===== config.mk =====
export PLATFORM = ihp-sg13g2
export DESIGN_NAME = muldiv_unit_flat
export DESIGN_NICKNAME = d
export VERILOG_FILES = /design/src/rtl/muldiv_unit_if.sv /design/src/rtl/muldiv_unit.sv /design/src/flat_wrapper.sv
export SDC_FILE = /design/constraint.sdc
export NUM_CORES = 1
export LEC_CHECK = 0
export BUFFER_PORTS_ARGS = -buffer_cell sg13g2_buf_2
export CAP_MARGIN = 40
export CORE_MARGIN = 22
export CORE_UTILIZATION = 64
export DETAILED_ROUTE_END_ITERATION = 16
export PLACE_DENSITY = 0.93
export SETUP_SLACK_MARGIN = 0.2
export SLEW_MARGIN = 25
export SYNTH_ARGS = -nofsm -noshare
export SYNTH_HDL_FRONTEND = slang
export SYNTH_SLANG_ARGS = --single-unit

===== constraint.sdc =====
create_clock -name clk -period 3.8 [get_ports clk]
set_input_delay 0.38 -clock clk [delete_from_list [all_inputs] [get_ports clk]]
set_output_delay 0.38 -clock clk [all_outputs]
set_load 0.02 [all_outputs]

===== src/rtl/muldiv_unit_if.sv =====
// rtl/muldiv_unit_if.sv - request and write-back signal bundle for muldiv_unit
interface muldiv_unit_if;
   logic        start;
   logic [2:0]  funct3;
   logic [31:0] rs1_val;
   logic [31:0] rs2_val;
   logic [4:0]  rd_in;
   logic        busy;
   logic        done;
   logic [31:0] result;
   logic [4:0]  rd_out;
   logic        we_out;

   modport master (
      output start, funct3, rs1_val, rs2_val, rd_in,
      input  busy, done, result, rd_out, we_out
   );

   modport slave (
      input  start, funct3, rs1_val, rs2_val, rd_in,
      output busy, done, result, rd_out, we_out
   );
endinterface


===== src/rtl/muldiv_unit.sv =====
// rtl/muldiv_unit.sv - RV32M iterative multiply/divide unit, 32 cycles per op
// Define MULDIV_DIV_EN to build the restoring divider and its bypass cases.
module muldiv_unit (
   input  logic          clk,
   input  logic          rst,
   muldiv_unit_if.slave  bus
);
   typedef enum logic [1:0] {IDLE, MUL, DIV, DONE} state_t;

   state_t      r_state, w_next;
   logic [4:0]  r_cnt;
   logic [1:0]  r_op;
   logic [4:0]  r_rd;
   logic [31:0] r_result;
   logic        r_neg;
   logic [63:0] r_acc;
   logic [63:0] r_mcand;
   logic [31:0] r_mplier;

   logic        w_a_signed, w_b_signed, w_a_neg, w_b_neg;
   logic [31:0] w_a_mag, w_b_mag;
   logic [63:0] w_acc_next, w_prod;
   logic        w_last;

   // Divide ops are signed when funct3[0]=0; multiply ops per RV32M sign rules
   assign w_a_signed = bus.funct3[2] ? ~bus.funct3[0] : (bus.funct3[1:0] != 2'b11);
   assign w_b_signed = bus.funct3[2] ? ~bus.funct3[0] : ~bus.funct3[1];
   assign w_a_neg    = w_a_signed & bus.rs1_val[31];
   assign w_b_neg    = w_b_signed & bus.rs2_val[31];
   assign w_a_mag    = w_a_neg ? -bus.rs1_val : bus.rs1_val;
   assign w_b_mag    = w_b_neg ? -bus.rs2_val : bus.rs2_val;

   assign w_last     = (r_cnt == 5'd31);
   assign w_acc_next = r_acc + (r_mplier[0] ? r_mcand : 64'd0);
   assign w_prod     = r_neg ? -w_acc_next : w_acc_next;

`ifdef MULDIV_DIV_EN
   logic        r_rneg;
   logic [31:0] r_quo, r_rem, r_div;
   logic        w_div0, w_ovf, w_bypass, w_ge;
   logic [31:0] w_bypass_val, w_sub, w_rem_next, w_quo_next, w_q_fix, w_r_fix;
   logic [32:0] w_rem_sh;

   assign w_div0       = (bus.rs2_val == 32'd0);
   assign w_ovf        = ~bus.funct3[0] & (bus.rs1_val == 32'h8000_0000) &
                         (bus.rs2_val == 32'hFFFF_FFFF);
   assign w_bypass     = w_div0 | w_ovf;
   assign w_bypass_val = w_div0 ? (bus.funct3[1] ? bus.rs1_val : 32'hFFFF_FFFF)
                                : (bus.funct3[1] ? 32'd0 : 32'h8000_0000);

   // A successful subtract always leaves rem < divisor, so 32 bits suffice
   assign w_rem_sh   = {r_rem, r_quo[31]};
   assign w_ge       = (w_rem_sh >= {1'b0, r_div});
   assign w_sub      = w_rem_sh[31:0] - r_div;
   assign w_rem_next = w_ge ? w_sub : w_rem_sh[31:0];
   assign w_quo_next = {r_quo[30:0], w_ge};
   assign w_q_fix    = r_neg  ? -w_quo_next : w_quo_next;
   assign w_r_fix    = r_rneg ? -w_rem_next : w_rem_next;
`endif

   always_ff @(posedge clk) begin
      if (rst) r_state <= IDLE;
      else     r_state <= w_next;
   end

   always_comb begin
      w_next = r_state;
      unique case (r_state)
         IDLE: begin
            if (bus.start) begin
               if (!bus.funct3[2])  w_next = MUL;
`ifdef MULDIV_DIV_EN
               else if (w_bypass)   w_next = DONE;
               else                 w_next = DIV;
`else
               else                 w_next = DONE;
`endif
            end
         end
         MUL:     if (w_last) w_next = DONE;
         DIV:     if (w_last) w_next = DONE;
         DONE:    w_next = IDLE;
         default: w_next = IDLE;
      endcase
   end

   always_ff @(posedge clk) begin
      if (rst) begin
         r_cnt    <= 5'd0;
         r_op     <= 2'd0;
         r_rd     <= 5'd0;
         r_result <= 32'd0;
         r_neg    <= 1'b0;
         r_acc    <= 64'd0;
         r_mcand  <= 64'd0;
         r_mplier <= 32'd0;
`ifdef MULDIV_DIV_EN
         r_rneg   <= 1'b0;
         r_quo    <= 32'd0;
         r_rem    <= 32'd0;
         r_div    <= 32'd0;
`endif
      end else begin
         case (r_state)
            IDLE: begin
               if (bus.start) begin
                  r_cnt    <= 5'd0;
                  r_op     <= bus.funct3[1:0];
                  r_rd     <= bus.rd_in;
                  r_neg    <= w_a_neg ^ w_b_neg;
                  r_acc    <= 64'd0;
                  r_mcand  <= {32'd0, w_a_mag};
                  r_mplier <= w_b_mag;
`ifdef MULDIV_DIV_EN
                  r_rneg   <= w_a_neg;
                  r_quo    <= w_a_mag;
                  r_rem    <= 32'd0;
                  r_div    <= w_b_mag;
                  if (bus.funct3[2] && w_bypass) r_result <= w_bypass_val;
`else
                  if (bus.funct3[2]) r_result <= 32'd0;
`endif
               end
            end
            MUL: begin
               r_cnt    <= r_cnt + 5'd1;
               r_acc    <= w_acc_next;
               r_mcand  <= r_mcand << 1;
               r_mplier <= r_mplier >> 1;
               if (w_last) r_result <= (r_op == 2'b00) ? w_prod[31:0] : w_prod[63:32];
            end
`ifdef MULDIV_DIV_EN
            DIV: begin
               r_cnt <= r_cnt + 5'd1;
               r_quo <= w_quo_next;
               r_rem <= w_rem_next;
               if (w_last) r_result <= r_op[1] ? w_r_fix : w_q_fix;
            end
`endif
            default: ;
         endcase
      end
   end

   // Reset forces the status outputs low even before the state register clears
   assign bus.busy   = (r_state != IDLE) & ~rst;
   assign bus.done   = (r_state == DONE) & ~rst;
   assign bus.we_out = bus.done & (r_rd != 5'd0);
   assign bus.result = r_result;
   assign bus.rd_out = r_rd;
endmodule


===== src/flat_wrapper.sv =====
// flat-port wrapper written by rule: the top's interface ports become plain ports
module muldiv_unit_flat 
  (clk, rst, bus_start, bus_funct3, bus_rs1_val, bus_rs2_val, bus_rd_in, bus_busy, bus_done, bus_result, bus_rd_out, bus_we_out);
  muldiv_unit_if bus_i ();
  input  logic clk;
  input  logic rst;
  input wire logic [$bits(bus_i.start)-1:0] bus_start;
  input wire logic [$bits(bus_i.funct3)-1:0] bus_funct3;
  input wire logic [$bits(bus_i.rs1_val)-1:0] bus_rs1_val;
  input wire logic [$bits(bus_i.rs2_val)-1:0] bus_rs2_val;
  input wire logic [$bits(bus_i.rd_in)-1:0] bus_rd_in;
  output wire logic [$bits(bus_i.busy)-1:0] bus_busy;
  output wire logic [$bits(bus_i.done)-1:0] bus_done;
  output wire logic [$bits(bus_i.result)-1:0] bus_result;
  output wire logic [$bits(bus_i.rd_out)-1:0] bus_rd_out;
  output wire logic [$bits(bus_i.we_out)-1:0] bus_we_out;
  assign bus_i.start = bus_start;
  assign bus_i.funct3 = bus_funct3;
  assign bus_i.rs1_val = bus_rs1_val;
  assign bus_i.rs2_val = bus_rs2_val;
  assign bus_i.rd_in = bus_rd_in;
  assign bus_busy = bus_i.busy;
  assign bus_done = bus_i.done;
  assign bus_result = bus_i.result;
  assign bus_rd_out = bus_i.rd_out;
  assign bus_we_out = bus_i.we_out;
  muldiv_unit u_core (.clk(clk), .rst(rst), .bus(bus_i));
endmodule

==> run summary, run 1 <==
initial antenna violation count -> 0
CP Launch Type -> flop
status -> complete, no violations
crit path time final -> 3.60 ns
CP required -> 3.97 ns
Critical Path Sink Type -> flop
clock buffer depth -> 3
synthesized instance count -> 2925
clk sinks -> 207
nets -> 3366
CTS Buf Count -> 31
Starting Density -> 65.0%
Chip Width -> 282 um
Synth top cells by count -> nor2_1, buf_1, nand2_1
Most used DFF post-synth -> dfrbpq_1
# Taps -> 0
sequential area share after synthesis -> 28.1%
unrepaired setup endpoints after global routing -> yes
Routed WL per cell -> 27.5 um
setup violators final -> 0
Core Region -> 0.0556 mm2
first-pass GRT wire length -> 138000 um
post-DR vias/cell -> 7.06
GR Overflow Total -> 0
crit share post-route -> 94.7%
ANT cells -> 0
vias in the first global route -> 20833
Pint -> 4.55 mW
DRC viols -> 0
H-tree level count -> 2
area grow syn2layout -> 10.5%
Setup Skew -> 0.00788 ns
critical path's slowest cell -> a221oi_1
Crit path largest cell delay -> 0.34 ns
dpl cell area -> 0.0378 mm2
clock power share -> 31.0%
yosys warns -> 1
Setup CP Type -> flop to flop
Worst Setup SP -> u_core.r_mcand[1]
Fin. Hold Viols -> 0
Hold Path Class -> primary input to flop
I/O Pins -> 115
die area -> 0.0793 mm2
Routed WL -> 90500 um
hold buffers post-CTS -> 0
Switch Pwr -> 1.37 mW
Slew Limit Fails -> 0
Fin Hold WS -> 0.236 ns
Detailed Place HPWL -> 70300 um
synthesis-stage register bit count -> 207
Vias -> 23233
pwr dens -> 148 mW/mm2
max_cap viols -> 0
TritonCTS clock tree -> done
Pre-antenna DRT Iters -> 5
Worst Tran Pin Value -> 0.560 ns
share of cells above drive strength 1 -> 6.90%
Synth area leader -> dfrbpq_1
most frequent cell after synthesis -> nor2_1
max-fanout violation count -> 0
largest net degree at the start of global routing -> 9
crit-path cells -> a22oi_1 > o21ai_1 > nand3_1 > a221oi_1 > buf_4 > buf_1 > a21oi_2 > a221oi_1 > o21ai_1 > xnor2_1 > or4_1 > nor4_2 > nand4_1 > buf_2 > nor4_2 > nand3b_1 > buf_4 > nor3_2 > nor2b_2 > mux2_1 > a221oi_1
peak supply drop -> 3.81 mV
RR Startpoint -> u_core.r_mcand[1]
Comb pwr share -> 16.4%
RD Place Congestion -> 0.572
Initial DRC Count -> 2503
Port Buffers -> 114
top cells by area, synth -> dfrbpq_1, nor2_1, buf_1
antenna viol nets, final -> 0
synthesized area -> 0.0361 mm2
crit-path max FO -> 6
Seq pwr share -> 52.6%
Leak -> 1220 nW
Clock transition at path regs -> 0.03 ns
Clock Latency Late Sink -> 0.31 ns
most numerous cell on the critical path -> a221oi_1
row count -> 62
Total GRT Usage -> 14.1%
Worst Path Arrival -> 3.77 ns
Die Span Y -> 282 um
Final Cell Area -> 0.0399 mm2
Netlist cell types -> 37
worst hold start -> rst
Synth top area share -> 28.1%
Root Buffer Master -> buf_8
worst rel slew slack -> 77.7%
Fmax achieved -> 0.278 GHz
Avg Cell Area, Syn -> 12.4 um2
Net Sw Frac -> 23.1%
[layout by cell type (no fill, tap or decap), types with 4 or more instances in the layout]
cell,instances
buf_1,366
nor2_1,339
nand2_1,279
o21ai_1,222
a21oi_1,218
tiehi,207
dfrbpq_1,199
a22oi_1,195
buf_2,148
xnor2_1,119
inv_1,99
nand3_1,98
xor2_1,96
nor2b_1,81
a221oi_1,79
nor3_1,67
a21o_1,66
and2_1,64
nand2b_1,49
or2_1,48
nand4_1,37
and3_1,33
buf_16,28
nor4_1,21
or4_1,19
nand3b_1,19
or3_1,14
mux2_1,14
and4_1,13
a21oi_2,8
dfrbpq_2,8
nor4_2,7
buf_8,7
nor3_2,6
nor2_2,5
mux4_1,4
[layout make-up]
cell class / count / area [um2]
clock buffers: 33 / 1390
clock inverters: 1 / 5.44
fillers: 2500 / 15700
inverters: 99 / 541
multi-input cells: 2226 / 22200
flip-flops and latches: 207 / 10200
tie cells: 207 / 1500
repair buffers: 519 / 4090
[through the flow]
step | total power, mW | instances | setup slack, ns | setup TNS (ns) | utilization (%)
finish | 5.92 | 3292 | 0.203 | 0 | 71.8
detailed placement | 4.03 | 3193 | -0.0143 | -0.0143 | 68.1
global placement | 3.98 | 3193 | 0.160 | 0 | 68.1
global route | 6.09 | 3292 | -0.000895 | -0.000895 | 71.8
floorplan | 3.80 | 3131 | 0.553 | 0 | -
CTS | 5.87 | 3245 | 0.201 | 0 | 71.0
[path summary, 6_finish.rpt]
kind	slack [ns]	cells after the start	to
worst min register to register	0.29	2	u_core.bus.result[8]
worst max register to register	0.20	21	u_core.bus.result[30]
worst min-delay path	0.24	2	u_core.bus.rd_out[2]
worst max-delay path	0.20	21	u_core.bus.result[30]
[power groups by stage]
| stage | logic, mW | registers [mW] | clock network (mW) |
|---|---|---|---|
| floorplan | 0.703 | 3.09 | 0 |
| global placement | 0.850 | 3.13 | 0 |
| detailed placement | 0.892 | 3.14 | 0 |
| CTS | 0.917 | 3.11 | 1.84 |
| global route | 1.05 | 3.12 | 1.91 |
| finish | 0.972 | 3.12 | 1.83 |
[critical path: cells and delay by family (launching register included)]
kind                   cells  cell delay (ns)
AND/OR/NAND/NOR            8             1.17
flip-flops                 1             0.21
multiplexers               1             0.17
AO/OA/AOI/OAI              7             1.26
buffers and inverters      4             0.49
XOR/XNOR                   1             0.16
[flip-flops by register name, summed over array words and instances, names as in the netlist]
signal,flops
u_core.r_acc,64
u_core.r_mcand,64
u_core.bus.result,32
u_core.r_mplier,32
u_core.bus.rd_out,5
u_core.r_cnt,5
u_core.r_op,2
u_core.r_state,2
u_core.r_neg,1
[metal layers]
metal | part of all wire [%] | wire, um | vias up | global-route usage [%]
Metal1 | - | - | 10684 | -
Metal3 | 40 | 36200 | 2000 | 20.0
Metal5 | 0.57 | 516 | - | 0.0643
Metal4 | 14 | 12600 | 55 | 2.20
Metal2 | 46 | 41200 | 10494 | 36.2
[timing repair]
item / 4_1_cts / 5_1_grt
endpoints found under the setup margin: 5 / 21
setup buffers: 18 / 47
resized for setup: 9 / 33
pin swaps: 13 / 36
[cell families after synthesis]
family                    after synthesis  synth area share, %
buffers and inverters                 491                 10.6
muxes                                  18                 1.13
DFF                                   207                 28.1
other                                   1               0.0201
xor gates and xnor gates              215                 8.64
and+or+nand+nor                      1205                 28.9
AOI/OAI and AO/OA                     788                 22.6
Power figures use the tool's default switching activity.
==> run 2: changes to the inputs <==
- ABC_AREA: not set -> 1
- CAP_MARGIN: 40 -> 20
- CORE_UTILIZATION: 64 -> 62
- PLACE_DENSITY: 0.93 -> 0.92
==> run 2 against run 1 <==
Effect of this change: the run now ends with negative setup slack unresolved; global-route usage is 2.6 points higher; sequential power hardly changed; die area is 19% lower; final area is 8.5% lower; critical path type unchanged; highest routed layer unchanged.
==> run summary, run 2 <==
Avg Cell Area, Syn -> 12.4 um2 (+0.75%)
top cells by area, synth -> dfrbpq_1, a21oi_1, nand2_1
Worst Tran Pin Value -> 0.524 ns (-0.0355 ns)
H-tree level count -> 2 (unchanged)
vias in the first global route -> 18356 (-12%)
synthesized instance count -> 2195 (-25%)
setup violators final -> 62 (+62)
Worst Path Arrival -> 6.99 ns (+3.22 ns)
Total GRT Usage -> 16.7% (+2.6 points)
# Taps -> 0 (unchanged)
Slew Limit Fails -> 0 (unchanged)
Detailed Place HPWL -> 51000 um (-27%)
worst rel slew slack -> 79.1% (+1.4 points)
Switch Pwr -> 2.14 mW (+57%)
initial antenna violation count -> 0 (unchanged)
Most used DFF post-synth -> dfrbpq_1
clock power share -> 25.5% (-5.5 points)
final worst slack -> -3.01 ns (-3.22 ns)
Port Buffers -> 114 (unchanged)
final std cells w/o fill -> 3101 (-5.8%)
clk sinks -> 207 (unchanged)
biggest regs -> u_core.r_acc (64), u_core.r_mcand (64)
Synth top cells by count -> nand2_1, a21oi_1, inv_1
fill cell count -> 1349 (-46%)
area of the multi-input gates -> 0.0154 mm2 (-31%)
Routed WL per cell -> 35.2 um (+28%)
Setup Skew -> 0.0136 ns (+0.00568 ns)
share of cells above drive strength 1 -> 17.1% (+10 points)
antenna viol nets, final -> 0 (unchanged)
most numerous cell on the critical path -> buf_1
Synth top area share -> 37.1% (+9.1 points)
pwr dens -> 204 mW/mm2 (+37%)
Fin Hold WS -> 0.233 ns (-0.00321 ns)
Initial DRC Count -> 3970 (+59%)
post-DR vias/cell -> 7.39 (+4.8%)
Pint -> 5.29 mW (+16%)
pre-CTS setup slack -> -0.987 ns (-0.972 ns)
I/O Pins -> 115 (unchanged)
CP required -> 3.97 ns (about the same)
area grow syn2layout -> 33.7%
Clock Latency Late Sink -> 0.32 ns (about the same)
Leak -> 766 nW (-37%)
Net Sw Frac -> 28.8% (+5.7 points)
flip-flop and latch area -> 0.0101 mm2 (-0.11%)
largest net degree at the start of global routing -> 9 (unchanged)
max_cap viols -> 0 (unchanged)
Netlist cell types -> 35 (-5.4%)
Starting Density -> 62.6% (-2.4 points)
Root Buffer Master -> buf_8
Setup CP Type -> flop to flop
Fmax achieved -> 0.147 GHz (-47%)
sequential area share after synthesis -> 37.1% (+9.1 points)
synthesized area -> 0.0273 mm2 (-24%)
crit-path max FO -> 3 (-3)
max-fanout violation count -> 0 (unchanged)
die area -> 0.0645 mm2 (-19%)
commonest non-fill, non-tap cells in the layout -> buf_1, inv_1, a21oi_1
Hold Path Class -> primary input to flop
nets -> 3174 (-5.7%)
most frequent cell after synthesis -> nand2_1
Core Region -> 0.0436 mm2 (-22%)
row count -> 55 (-11%)
Crit path largest cell delay -> 0.27 ns (-0.07 ns)
Chip Width -> 254 um (-9.8%)
Vias -> 22928 (-1.3%)
Clock transition at path regs -> 0.03 ns (about the same)
peak supply drop -> 5.11 mV (+34%)
crit path time final -> 6.81 ns (+3.22 ns)
Core Util, Final -> 83.8% (+12 points)
Synth area leader -> dfrbpq_1
Pre-antenna DRT Iters -> 11 (+6)
critical path's slowest cell -> dfrbpq_1
Critical Path Sink Type -> flop
Final Power -> 7.44 mW (+26%)
dpl cell area -> 0.0316 mm2 (-17%)
failing checks -> negative setup slack
Final Cell Area -> 0.0365 mm2 (-8.5%)
status -> finished with violations
TritonCTS clock tree -> done
yosys warns -> 1 (unchanged)
setup_tns -> -99.46 ns (-99.46 ns)
clock buffer depth -> 3 (unchanged)
synthesis-stage register bit count -> 207 (unchanged)
RD Place Congestion -> 0.551 (-3.6%)
most common cell after layout, fill and taps aside -> buf_1
CTS Buf Count -> 31 (unchanged)
Comb pwr share -> 32.3% (+16 points)
crit share post-route -> 179% (+85 points)
Routed WL -> 109000 um (+21%)
Fin. Hold Viols -> 0 (unchanged)
GR Overflow Total -> 0 (unchanged)
Inst Count DP -> 2765 (-13%)
CP Launch Type -> flop
Die Span Y -> 254 um (-9.8%)
DRC viols -> 0 (unchanged)
unrepaired setup endpoints after global routing -> yes
first-pass GRT wire length -> 128000 um (-7.7%)
Seq pwr share -> 42.2% (-10 points)
[run 2: changes by cell type after synthesis, sizes merged, moves of 40 or more]
cell | before | now
a21oi | 226 | 289
a221oi | 79 | 2
a22oi | 195 | 72
and2 | 64 | 14
buf | 392 | 127
inv | 99 | 265
nand2 | 282 | 365
nor2 | 344 | 263
nor2b | 82 | 18
o21ai | 222 | 182
or2 | 48 | 4
xor2 | 96 | 47
[run 2: final timing paths]
kind | start | to | slack [ns] | depth (start not counted)
setup / recovery | u_core.r_acc[1] | u_core.bus.result[27] | -3.01 | 64
hold / removal | bus_rd_in[4] | u_core.bus.rd_out[4] | 0.23 | 3
setup reg to reg | u_core.r_acc[1] | u_core.bus.result[27] | -3.01 | 64
hold reg to reg | u_core.bus.result[16] | u_core.bus.result[16] | 0.31 | 2
[run 2: cell type report]
cell class	instances	share of cell area [%]
Inverter	265	4.09
Multi-Input combinational cell	1595	42.2
Sequential cell	207	27.8
Clock buffer	33	3.80
Antenna cell	1	0.0149
Clock inverter	1	0.0149
Timing Repair Buffer	792	18.0
Tie cell	207	4.11
[run 2: what timing repair did]
item / CTS / global route
setup buffers: 170 / 131
pin swaps: 16 / 85
endpoints found under the setup margin: 56 / 76
gates resized for setup: 81 / 267
hold buffers: 0 / 0
hold endpoints to repair: 0 / 0
[run 2: cells by family after synthesis]
logic type | Yosys count | synth area share, %
and+or+nand+nor | 863 | 25.4
AOI/OAI and AO/OA | 587 | 20.7
buffers and inverters | 392 | 9.04
DFF | 207 | 37.1
xor gates and xnor gates | 145 | 7.71
other | 1 | 0.0266
[run 2: critical path: cells and delay by family, from the launching register on]
kind            cells  cell delay (ns)
flops               1             0.27
simple gates       26             2.95
buf+inv            33             2.62
xor+xnor            2             0.50
compound gates      3             0.35
[run 2: power groups by stage]
stage	combinational (mW)	clock [mW]	sequential (mW)
2_1_floorplan	0.668	0	3.14
5_1_grt	2.41	1.94	3.14
3_3_place_gp	0.980	0	3.15
6_report	2.40	1.89	3.14
3_5_place_dp	1.03	0	3.15
4_1_cts	1.40	1.81	3.13
[run 2: layer usage]
metal	global-route usage [%]	vias to the layer above	wire (um)
Metal1	-	8888	-
Metal2	41.9	10167	41400
Metal3	20.9	3287	35500
Metal4	7.42	586	30200
Metal5	0	-	2150
==> run 3: changes to the inputs <==
- CORE_ASPECT_RATIO: not set -> 1.2
- CTS_CLUSTER_SIZE: not set -> 7
- clock period: 3.8 -> 7.03 ns (I/O delays scaled with it)
==> run 3 against run 2 <==
Effect of this change: non-clock buffer count down 521; first-iteration DRC count down 75%; largest power group unchanged; sequential power is 46% lower; worst hold slack improved by 0.057 ns; die area increased by 0.12%; largest cell class unchanged; critical path depth decreased by 14; flip-flop and latch count unchanged; via count is 32% lower; the flow now finishes without violations.
==> run summary, run 3 (synthesis results as in run 2) <==
ANT cells -> 0 (-1)
Comb pwr share -> 15.1% (-17 points)
most numerous cell on the critical path -> nand2_2
max-fanout violation count -> 0 (unchanged)
share of cells above drive strength 1 -> 7.96% (-9.1 points)
GR Overflow Total -> 0 (unchanged)
worst hold start -> u_core.r_cnt[3]
Starting Density -> 62.9% (+0.25 points)
peak supply drop -> 4.88 mV (-4.5%)
Switch Pwr -> 737 uW (-66%)
Initial DRC Count -> 973 (-75%)
Inst Count DP -> 2545 (-8.0%)
pwr dens -> 105 mW/mm2 (-48%)
commonest non-fill, non-tap cells in the layout -> nand2_1, a21oi_1, inv_1
dpl cell area -> 0.0300 mm2 (-5.1%)
setup violators final -> 0 (-100%)
clk sinks -> 207 (unchanged)
Hold Path Class -> flop to flop
WHS Path Cells -> 2 (-1)
unrepaired setup endpoints after global routing -> no
Crit path largest cell delay -> 0.33 ns (+0.06 ns)
die area -> 0.0645 mm2 (+0.12%)
Worst Tran Pin Value -> 0.412 ns (-0.113 ns)
Fin. Hold Viols -> 0 (unchanged)
antenna viol nets, final -> 0 (unchanged)
Critical Path Sink Type -> flop
Total GRT Usage -> 11.6% (-5.1 points)
RR Startpoint -> u_core.r_mplier[0]
Top Usage Layer GRT -> Metal2
Die Span Y -> 274 um (+7.9%)
vias in the first global route -> 14448 (-21%)
TritonCTS clock tree -> done
Root Buffer Master -> buf_8
r2r worst-path depth -> 50 (-22%)
row count -> 60 (+9.1%)
crit-path max FO -> 8 (+5)
Setup Skew -> 0.0103 ns (-0.00324 ns)
post-DR vias/cell -> 6.00 (-19%)
pre-CTS setup slack -> 1.20 ns (+2.19 ns)
Pre-antenna DRT Iters -> 5 (-6)
max_cap viols -> 0 (unchanged)
worst rel slew slack -> 83.6% (+4.5 points)
area grow syn2layout -> 15.9%
H-tree level count -> 3 (+1)
Final Power -> 3.33 mW (-55%)
status -> complete, no violations
hold buffers post-CTS -> 0 (unchanged)
Metal2 global-route usage -> 30.7% (-11 points)
GR Layer Usage Metal4 -> 0.841% (-6.6 points)
Routed WL -> 58100 um (-47%)
Net Sw Frac -> 22.1% (-6.7 points)
Slew Limit Fails -> 0 (unchanged)
RR Endpoint -> u_core.bus.result[25]
crit path time final -> 6.00 ns (-0.811 ns)
Worst Path Arrival -> 6.16 ns (-0.83 ns)
Port Buffers -> 114 (unchanged)
Fin Hold WS -> 0.290 ns (+0.0571 ns)
Metal3 GRT Util -> 16.5% (-4.4 points)
Clock transition at path regs -> 0.03 ns (about the same)
final std cells w/o fill -> 2587 (-17%)
Vias -> 15518 (-32%)
Setup CP Type -> flop to flop
nets -> 2661 (-16%)
Final Cell Area -> 0.0317 mm2 (-13%)
# Taps -> 0 (unchanged)
clock power share -> 34.1% (+8.6 points)
clock buffer depth -> 3 (unchanged)
Routed WL per cell -> 22.5 um (-36%)
setup bufs post-CTS -> 0 (-100%)
largest net degree at the start of global routing -> 9 (unchanged)
I/O Pins -> 115 (unchanged)
Seq pwr share -> 50.9% (+8.7 points)
biggest regs -> u_core.r_acc (64), u_core.r_mcand (64)
initial antenna violation count -> 0 (unchanged)
CTS Buf Count -> 39 (+26%)
CP required -> 7.19 ns (+3.22 ns)
setup_tns -> 0 ns (+99.46 ns)
R2R setup slack -> 1.03 ns (+4.04 ns)
fill cell count -> 1993 (+48%)
Core Region -> 0.0434 mm2 (-0.40%)
final worst slack -> 1.03 ns (+4.04 ns)
Chip Width -> 236 um (-7.2%)
Leak -> 917 nW (+20%)
RD Place Congestion -> 0.532 (-3.6%)
Core Util, Final -> 72.9% (-11 points)
Clock Latency Late Sink -> 0.29 ns (-0.03 ns)
critical path's slowest cell -> nor3_2
Pint -> 2.59 mW (-51%)
CTS resizes -> 0 (-100%)
Fmax achieved -> 0.167 GHz (+14%)
Detailed Place HPWL -> 46800 um (-8.3%)
most common cell after layout, fill and taps aside -> nand2_1
crit share post-route -> 85.4% (-94 points)
DRC viols -> 0 (unchanged)
first-pass GRT wire length -> 91700 um (-28%)
CP Launch Type -> flop
worst hold endpoint -> u_core.r_cnt[3]
run 3: worst max path at each step:
stage	from	end	slack, ns
after global routing	u_core.r_mplier[0]	u_core.bus.result[26]	0.38
final	u_core.r_mplier[0]	u_core.bus.result[25]	1.03
after global placement	u_core.r_mplier[0]	u_core.bus.result[28]	1.55
after CTS	u_core.r_mplier[0]	u_core.bus.result[26]	1.14
after detailed placement	u_core.r_mplier[0]	u_core.bus.result[25]	1.20
after floorplan	u_core.r_mplier[0]	u_core.bus.result[29]	2.37
run 3: layout make-up:
class,count,area (um2),share of cell area [%]
multi-input cells,1595,14700,46.4
inverters,265,1460,4.60
clock buffers,42,1690,5.33
repair buffers,271,2170,6.87
tie cells,207,1500,4.75
flip-flops and latches,207,10100,32.0
run 3: power groups by stage:
stage / logic [mW] / clock network (mW) / registers [mW]
5_1_grt: 0.555 / 1.18 / 1.70
2_1_floorplan: 0.361 / 0 / 1.70
3_3_place_gp: 0.469 / 0 / 1.70
6_report: 0.501 / 1.13 / 1.69
3_5_place_dp: 0.486 / 0 / 1.70
4_1_cts: 0.491 / 1.14 / 1.69
run 3: worst max-delay path: cells and delay by family (launching register included):
| family | cells | cell delay, ns |
|---|---|---|
| AND/OR/NAND/NOR | 42 | 4.79 |
| AO/OA/AOI/OAI | 3 | 0.25 |
| buffers and inverters | 5 | 0.58 |
| flip-flops | 1 | 0.21 |
run 3: metal layers:
layer,wire length [um],up-vias
Metal1,-,7866
Metal2,30100,6891
Metal3,23200,755
Metal4,4780,6
Metal5,42,-
